==> config.mk <==
export PLATFORM = asap7
export DESIGN_NAME = spi_param_bridge
export DESIGN_NICKNAME = d
export VERILOG_FILES = /design/src/rtl/spi_param_bridge.sv
export SDC_FILE = /design/constraint.sdc
export NUM_CORES = 1
export LEC_CHECK = 0
export ABC_AREA = 1
export BUFFER_PORTS_ARGS = -buffer_cell BUFx4_ASAP7_75t_R
export CAP_MARGIN = 0
export CORE_MARGIN = 2
export CORE_UTILIZATION = 51
export CORNER = TC
export CTS_BUF_LIST = BUFx16f_ASAP7_75t_R
export CTS_CLUSTER_DIAMETER = 20
export DETAILED_ROUTE_END_ITERATION = 16
export PLACE_DENSITY = 0.81
export SKIP_LAST_GASP = 1
export SLEW_MARGIN = 20
export SYNTH_ARGS = -nofsm -noshare
export SYNTH_HDL_FRONTEND = slang
export SYNTH_SLANG_ARGS = --single-unit
==> constraint.sdc <==
# times in ps, capacitances in fF
create_clock -name clk -period 500 [get_ports clk]
set_input_delay 125 -clock clk [delete_from_list [all_inputs] [get_ports clk]]
set_output_delay 125 -clock clk [all_outputs]
set_load 5 [all_outputs]
==> src/rtl/spi_param_bridge.sv <==
// SPI command decoder and parameter register file for the DDA solver.
// Decodes 16-bit register reads and writes from received SPI bytes.
// Ports:
//   clk, rst            clock, async active-high reset
//   cs_n                chip select, high aborts the current frame
//   rx_dv, rx_byte      received byte strobe and data
//   tx_dv, tx_byte      byte preload strobe and data for the slave
//   x, y                live solver state words
//   params              flattened parameter words, word i at [i*N +: N]
//   en_dda              solver run enable (control bit0)
//   param_wr            pulse one cycle after a committed write
// Macro DDA_SNAPSHOT_EN: latch x/y on the read command so that
// the hi and lo bytes come from one coherent 16-bit value.
module spi_param_bridge #(
   parameter int N        = 16,
   parameter int REG_SIZE = 4
) (
   input  logic                  clk,
   input  logic                  rst,
   input  logic                  cs_n,
   input  logic                  rx_dv,
   input  logic [7:0]            rx_byte,
   output logic                  tx_dv,
   output logic [7:0]            tx_byte,
   input  logic [N-1:0]          x,
   input  logic [N-1:0]          y,
   output logic [N*REG_SIZE-1:0] params,
   output logic                  en_dda,
   output logic                  param_wr
);

   typedef enum logic [2:0] {
      IDLE,
      WR_HI,
      WR_LO,
      RD_HI,
      RD_LO
   } state_t;

   state_t         state;
   state_t         state_nx;
   logic [N-1:0]   regs [REG_SIZE];
   logic [7:0]     stage;
   logic [3:0]     addr;
   logic           pend;

   logic [3:0]     cur_addr;
   logic [N-1:0]   word;
   logic           in_rng;
   logic           tx_load;
   logic [7:0]     tx_nx;
   logic           stage_ld;
   logic           addr_ld;
   logic           commit;
   logic           wr_hit;

   // Bits 6:4 of the command byte carry no meaning.
   logic           unused_cmd;
   assign unused_cmd = ^rx_byte[6:4];

`ifdef DDA_SNAPSHOT_EN
   logic [N-1:0]   snap;
`endif

   function automatic logic [N-1:0] rst_val(input int i);
      case (i)
         0:       rst_val = N'(16'hC000);
         1:       rst_val = N'(16'h14CD);
         2:       rst_val = N'(16'h14DD);
         3:       rst_val = N'(16'h14DD);
         default: rst_val = '0;
      endcase
   endfunction

   for (genvar g = 0; g < REG_SIZE; g++) begin : g_params
      assign params[g*N +: N] = regs[g];
   end

   // In IDLE the address comes straight from the command byte.
   always_comb begin
      cur_addr = (state == IDLE) ? rx_byte[3:0] : addr;
      in_rng   = 1'b0;
      word     = '0;
      for (int i = 0; i < REG_SIZE; i++) begin
         if (cur_addr == i[3:0]) begin
            in_rng = 1'b1;
            word   = regs[i];
         end
      end
      case (cur_addr)
         4'd8:    word = x;
         4'd9:    word = y;
         4'd15:   word = {{(N-1){1'b0}}, en_dda};
         default: ;
      endcase
`ifdef DDA_SNAPSHOT_EN
      if (state == RD_HI && (addr == 4'd8 || addr == 4'd9))
         word = snap;
`endif
   end

   always_comb begin
      state_nx = state;
      tx_load  = 1'b0;
      tx_nx    = 8'h00;
      stage_ld = 1'b0;
      addr_ld  = 1'b0;
      commit   = 1'b0;
      if (cs_n) begin
         state_nx = IDLE;
      end else if (rx_dv) begin
         case (state)
            IDLE: begin
               addr_ld = 1'b1;
               if (rx_byte[7]) begin
                  state_nx = WR_HI;
               end else begin
                  state_nx = RD_HI;
                  tx_load  = 1'b1;
                  tx_nx    = word[15:8];
               end
            end
            WR_HI: begin
               stage_ld = 1'b1;
               state_nx = WR_LO;
            end
            WR_LO: begin
               commit   = 1'b1;
               state_nx = IDLE;
            end
            RD_HI: begin
               tx_load  = 1'b1;
               tx_nx    = word[7:0];
               state_nx = RD_LO;
            end
            RD_LO: begin
               tx_load  = 1'b1;
               state_nx = IDLE;
            end
            default: state_nx = IDLE;
         endcase
      end
      wr_hit = commit && (in_rng || addr == 4'd15);
   end

   always_ff @(posedge clk or posedge rst) begin
      if (rst) begin
         state    <= IDLE;
         stage    <= 8'h00;
         addr     <= 4'h0;
         pend     <= 1'b0;
         param_wr <= 1'b0;
         tx_dv    <= 1'b0;
         tx_byte  <= 8'h00;
         en_dda   <= 1'b1;
         for (int i = 0; i < REG_SIZE; i++)
            regs[i] <= rst_val(i);
      end else begin
         state    <= state_nx;
         tx_dv    <= tx_load;
         pend     <= wr_hit;
         param_wr <= pend;
         if (tx_load)
            tx_byte <= tx_nx;
         if (addr_ld)
            addr <= rx_byte[3:0];
         if (stage_ld)
            stage <= rx_byte;
         // Whole word lands in one edge: no half-updated parameter.
         if (commit) begin
            for (int i = 0; i < REG_SIZE; i++)
               if (addr == i[3:0])
                  regs[i] <= {stage, rx_byte};
            if (addr == 4'd15)
               en_dda <= rx_byte[0];
         end
      end
   end

`ifdef DDA_SNAPSHOT_EN
   always_ff @(posedge clk or posedge rst) begin
      if (rst)
         snap <= '0;
      else if (!cs_n && rx_dv && state == IDLE && !rx_byte[7]
               && (rx_byte[3:0] == 4'd8 || rx_byte[3:0] == 4'd9))
         snap <= word;
   end
`endif

endmodule

==> metrics.md, run 1 <==
| Metric | Value |
|---|---|
| Most frequent cells in the layout | `118 x BUFx4, 115 x INVx1, 109 x NOR2x1` |
| Hold endpoint | `param_wr$_DFF_PP0_` |
| Sinks on Clock Net | `91` |
| YS warnings | `1` |
| P_leak | `about 80 nW` |
| CP Max Fanout | `18` |
| WHS Path Cells | `1` |
| Clock transition at path regs | `about 12 ps` |
| Share of cells above drive strength 1 | `between 10% and 20%` |
| DR WL/cell | `approximately 2.2 um` |
| Core area | `155.6 um2` |
| Buffers & Inverters on Critical Path | `1` |
| Min cycle time layout | `~420 ps` |
| Final setup fails | `0` |
| VDD IR-drop max | `2.585 mV` |
| Final total power | `roughly 0.83 mW` |
| DR iter-0 viols | `between 150 and 200` |
| Vias in the first global route | `around 5700` |
| Synthesized area per cell | `between 0.1 and 0.15 um2` |
| Resized cells post-CTS | `0` |
| Final Hold Fails | `0` |
| Overflow after GRT | `0` |
| CTS tree | `built` |
| Most used DFF post-synth | `DFFASRHQNx1` |
| Post-Syn Instances | `608` |
| Post-CTS Repair Setup Buffers | `0` |
| Row cnt | `46` |
| GRT Total Usage | `between 9 and 10%` |
| Hold_buf cts | `0` |
| Worst path required time | `approximately 530 ps` |
| Largest net degree at the start of global routing | `49` |
| Hold_sp | `pend$_DFF_PP0_` |
| Clock Path Buffers | `2` |
| R2r endpoint | `tx_byte[3]$_DFFE_PP0P_` |
| Die X | `about 17 um` |
| Final setup margin | `between 80 and 90 ps` |
| Final wirelength | `about 2000 um` |
| Hold crit path type | `reg -> reg` |
| Outcome | `finished clean` |
| Slew Viols, Final | `0` |
| Setup Crit Path Kind | `reg -> reg` |
| Worst-Skew Late Latency | `49 ps` |
| Die area | `275.1 um2` |
| Commonest non-fill, non-tap cell in the layout | `BUFx4` |
| Diode count | `0` |
| Least-Margin Pin Slew | `about 170 ps` |
| Yosys reg bits | `91` |
| Tcrit/Tclk final | `approximately 84%` |
| Critical path startpoint | `state[2]$_DFFE_PP0P_` |
| Worst R2R Path Depth | `10` |
| 1st-pass router iterations | `2` |
| Unrepaired setup endpoints after global routing | `no` |
| Fmax | `roughly 2400 MHz` |
| Clock Skews | `~4.4 ps` |
| Critical Path AT | `between 400 and 500 ps` |
| Detail-routed via count per cell | `approximately 6.7` |
| Critical Path Source Type | `flip-flop` |
| DRC viols | `0` |
| Async S/R FF share, synth | `between 90% and 100%` |
| Num ports | `between 100 and 150` |
| Wire length of the first global-routing pass | `around 3200 um` |
| Slew headroom | `between 40 and 50%` |
| CP cell instances | `NAND3x2, OAI21x1, NOR2x2, BUFx3, NAND3x1, NAND3x1, NOR2x1, NOR2x1, OAI21x1, NAND2x1` |
| Reg2reg start | `state[2]$_DFFE_PP0P_` |
| R2R Setup Slk | `between 80 and 90 ps` |
| H-Tree Level Count | `3` |
| Max-cap violation count | `0` |
| Crit path capture type | `flip-flop` |
| HPWL Detailed | `approximately 1600 um` |
| CTS buffer count | `9` |
| CP max stage delay | `about 90 ps` |
| Cell Area, Synth | `80.79 um2` |
| Worst slack, placed | `~46 ps` |
| Clock Tree Root | `BUFx16f` |
| Slowest cell on crit path | `DFFASRHQNx1` |
| Chip height | `about 17 um` |
| Sequential fraction of the synthesis area | `~43%` |
| Delay-heaviest family, CP | `simple AND/OR/NAND/NOR gates` |
| Gpl congestion | `approximately 0.58` |
| Starting Density | `51.92%` |
| Port buffer count | `approximately 120` |
| Nets@finish | `between 800 and 900` |
| Unique masters post-synth | `27` |
| Power per cell area | `8096 mW/mm2` |
| Routed vias | `between 6000 and 7000` |
| DRT antenna net count | `0` |
| P&R area growth vs syn | `26.51%` |
| Setup TNS | `0 ps` |
synth_stat cells, types with 2 or more instances:
library cell  count  area (um2)
AO21x1           83       7.261
NAND3x1          44       7.057
AOI22x1           8       1.166
BUFx3             5      0.4374
NOR2x2            2      0.2916
OR3x1             2      0.1750
NOR2x1          109       9.535
INVx1           116       5.074
AOI21x1          10       1.166
AND2x2            4      0.3499
AND4x1            2      0.2041
OAI22x1          17       2.479
NAND2x1          45       3.937
OAI21x1          29       3.383
NOR3x1            2      0.3208
AND3x1            4      0.3499
NAND2x2           2      0.2916
DFFASRHQNx1      91       34.50
BUFx2            25       1.823
per-stage QoR:
step                cell area [um2]  hold slack, ps  util, %  cells
CTS                           102.2           48.31    65.69    909
detailed placement            98.68           48.42    63.42    893
global placement              98.68           48.39    63.42    893
global route                  102.2           49.51    65.69    909
finish                        102.2           47.55    65.69    909
floorplan                     84.74           46.63        -    698
kinds of logic after synthesis:
group	Yosys count	synth area share (%)
compound gates	148	19.31
buf+inv	149	9.385
flops	91	42.70
other cells	1	0.05414
simple gates	219	28.55
area by class of cell:
type                       instances  area, um2
fill                             780      53.39
multi-input combinational        367      38.67
sequential                        91      34.50
timing repair buffer             134      13.62
inverter                         118      5.234
tie                               91      3.980
clock buffer                       9      2.887
tap                               92      2.683
clock inverter                     7     0.6415
state kept, by name, indices dropped and copies added (netlist names):
name and count:
tx_byte 8, params 64, param_wr 1, stage 8
en_dda 1, pend 1, tx_dv 1, state 3
addr 4
where the power goes:
| group | switching (mW) | leakage [nW] | internal [mW] |
|---|---|---|---|
| registers | 0.0383 | 13.6 | 0.218 |
| logic | 0.220 | 60.8 | 0.126 |
| clock network | 0.0946 | 5.37 | 0.131 |
| total | 0.353 | 79.8 | 0.474 |
worst max path at each step:
stage	end	slack (ps)	depth (start not counted)
2_1_floorplan	tx_byte[3]$_DFFE_PP0P_	124	11
3_3_place_gp	tx_byte[0]$_DFFE_PP0P_	52	11
3_5_place_dp	tx_byte[5]$_DFFE_PP0P_	46	11
4_1_cts	tx_byte[5]$_DFFE_PP0P_	86	10
5_1_grt	tx_byte[0]$_DFFE_PP0P_	65	10
6_report	tx_byte[3]$_DFFE_PP0P_	81	10
metal layers:
metal | share of wire (%) | wire length [um] | track usage (%)
M5 | 4.2 | 86 | 2.852
M2 | 32 | 662 | 19.06
M7 | 0 | 0 | 0
M6 | 0 | 0 | 0
M4 | 13 | 264 | 3.256
M3 | 50 | 1023 | 18.70
No activity file was read; power rests on OpenSTA's default activity.
==> run 2: changes to the inputs <==
Settings changed: CORE_UTILIZATION 51 to 57, PLACE_DENSITY 0.81 to 0.86.
Clock period 500 ps to 416 ps, I/O delays scaled along.
==> run 2 against run 1 <==
Net effect:
- combinational power is 22% higher
- flip-flop and latch count did not move
- global-route usage increased by 0.87 points
- die area is 8.0% lower
- sequential share of layout area shrank 0.20 points
- critical endpoint is now tx_byte[1]$_DFFE_PP0P_
==> metrics.md, run 2 (synthesis gave the netlist of run 1 again) <==
| Metric | Value |
|---|---|
| DR iter-0 viols | `a little under 200` |
| Sinks on Clock Net | `91` |
| Largest register FFs | `64` |
| Max-cap violation count | `0` |
| Post-CTS Repair Setup Buffers | `0` |
| Worst path required time | `approximately 440 ps` |
| Clock Tree Root | `BUFx16f` |
| Diode count | `0` |
| Buffers & Inverters on Critical Path | `1` |
| Final setup margin | `roughly 21 ps` |
| Delay-heaviest family, CP | `simple AND/OR/NAND/NOR gates` |
| DRC viols | `0` |
| GRT Total Usage | `approximately 10%` |
| Setup TNS | `0 ps` |
| P_leak | `80.86 nW` |
| Die area | `about 250 um2` |
| Overflow after GRT | `0` |
| H-Tree Level Count | `3` |
| Clock Path Buffers | `2` |
| Outcome | `finished clean` |
| Tcrit/Tclk final | `94.93%` |
| Num ports | `around 120` |
| Largest net degree at the start of global routing | `34` |
| Worst-Skew Late Latency | `between 40 and 50 ps` |
| Chip height | `between 15 and 20 um` |
| Core area | `roughly 140 um2` |
| Worst slack, placed | `around 20 ps` |
| CP Max Fanout | `10` |
| Min cycle time layout | `slightly below 400 ps` |
| CP max stage delay | `between 80 and 90 ps` |
| Resized cells post-CTS | `0` |
| P&R area growth vs syn | `27.25%` |
| 1st-pass router iterations | `4` |
| Fmax | `roughly 2500 MHz` |
| Final setup fails | `0` |
| Hold_buf cts | `0` |
| Routed vias | `6262` |
| Nets@finish | `between 800 and 900` |
| Slew Viols, Final | `0` |
| VDD IR-drop max | `between 5 and 6 mV` |
| Final wirelength | `2059 um` |
| Slew headroom | `between 60% and 70%` |
| Row cnt | `43` |
| Hold crit path type | `reg -> reg` |
| Least-Margin Pin Slew | `about 120 ps` |
| Final Hold Fails | `0` |
| # fillers | `681` |
| Port buffer count | `118` |
| Critical Path Source Type | `flip-flop` |
| DRT antenna net count | `0` |
| CP cell instances | `NAND3x2, OAI21x1, NOR2x1, NAND2x2, INVx2, NAND2x1, NAND2x1, NOR2x1, NOR2x1, OAI21x1, NAND2x1` |
| Most frequent cells in the layout | `118 x BUFx4, 115 x INVx1, 109 x NOR2x1` |
| Clock transition at path regs | `12 ps` |
| DR WL/cell | `between 2 and 2.5 um` |
| Post-route insts no fill | `just over 900` |
| Die X | `15.91 um` |
| Placed cell count | `between 800 and 900` |
| CTS tree | `built` |
| Setup Crit Path Kind | `reg -> reg` |
| Length of routed M3 wiring | `approximately 1000 um` |
| Unrepaired setup endpoints after global routing | `no` |
| Power per cell area | `approximately 9600 mW/mm2` |
| Length of routed wiring on M2 | `around 650 um` |
| Commonest non-fill, non-tap cell in the layout | `BUFx4` |
| Wire length of the first global-routing pass | `slightly above 3000 um` |
| Gpl congestion | `~0.61` |
| Detail-routed via count per cell | `around 6.9` |
| Vias in the first global route | `approximately 5600` |
| Share of cells above drive strength 1 | `21.01%` |
| HPWL Detailed | `approximately 1600 um` |
| M4 WL post-DR | `approximately 290 um` |
| CTS buffer count | `9` |
| Starting Density | `roughly three fifths` |
| Critical Path AT | `between 400 and 500 ps` |
| Clock Skews | `between 3 and 4 ps` |
| Slowest cell on crit path | `DFFASRHQNx1` |
| Crit path capture type | `flip-flop` |
-- run 2: changes by cell type in the layout (fill, tap and decap cells not counted), sizes merged --
cell,change
BUF,+11
-- run 2: cell type report --
cell class,count,area (um2),share of cell area [%]
clock inverter,7,0.4520,0.4397
clock buffer,9,2.887,2.808
timing repair buffer,145,14.58,14.18
inverter,118,5.234,5.091
tap,86,2.508,2.439
sequential,91,34.50,33.56
tie,91,3.980,3.872
multi-input combinational,367,38.67,37.61
-- run 2: path summary, 6_finish.rpt --
kind / slack (ps) / depth (start not counted) / end / from
min: 51 / 1 / param_wr$_DFF_PP0_ / pend$_DFF_PP0_
max: 21 / 11 / tx_byte[1]$_DFFE_PP0P_ / state[2]$_DFFE_PP0P_
max in group asynchronous: 215 / 3 / params[42]$_DFFE_PP1P_ / rst
min reg2reg: 51 / 1 / param_wr$_DFF_PP0_ / pend$_DFF_PP0_
min in group asynchronous: 84 / 2 / params[53]$_DFFE_PP0P_ / rst
max reg2reg: 21 / 11 / tx_byte[1]$_DFFE_PP0P_ / state[2]$_DFFE_PP0P_
-- run 2: stage by stage --
| step | cell area [um2] | hold WS, ps | total power [mW] | util [%] |
|---|---|---|---|---|
| global route | 102.8 | 50.93 | 1.015 | 74.88 |
| floorplan | 84.74 | 46.63 | 0.6106 | - |
| finish | 102.8 | 50.74 | 0.9866 | 74.88 |
| global placement | 99.46 | 47.65 | 0.7257 | 72.44 |
| CTS | 102.8 | 50.36 | 0.9875 | 74.88 |
| detailed placement | 99.46 | 50.72 | 0.7315 | 72.44 |
-- run 2: per-layer routing --
layer / global-route usage [%] / part of all wire (%)
M7: 0 / 0
M5: 3.756 / 5.6
M3: 20.14 / 49
M2: 21.61 / 31
M6: 0 / 0
M4: 2.860 / 14
-- run 2: power breakdown --
part           switching, mW  leakage, nW  internal (mW)
Clock                  0.104         5.04          0.153
Combinational          0.267         62.2          0.155
Sequential            0.0459         13.6          0.262
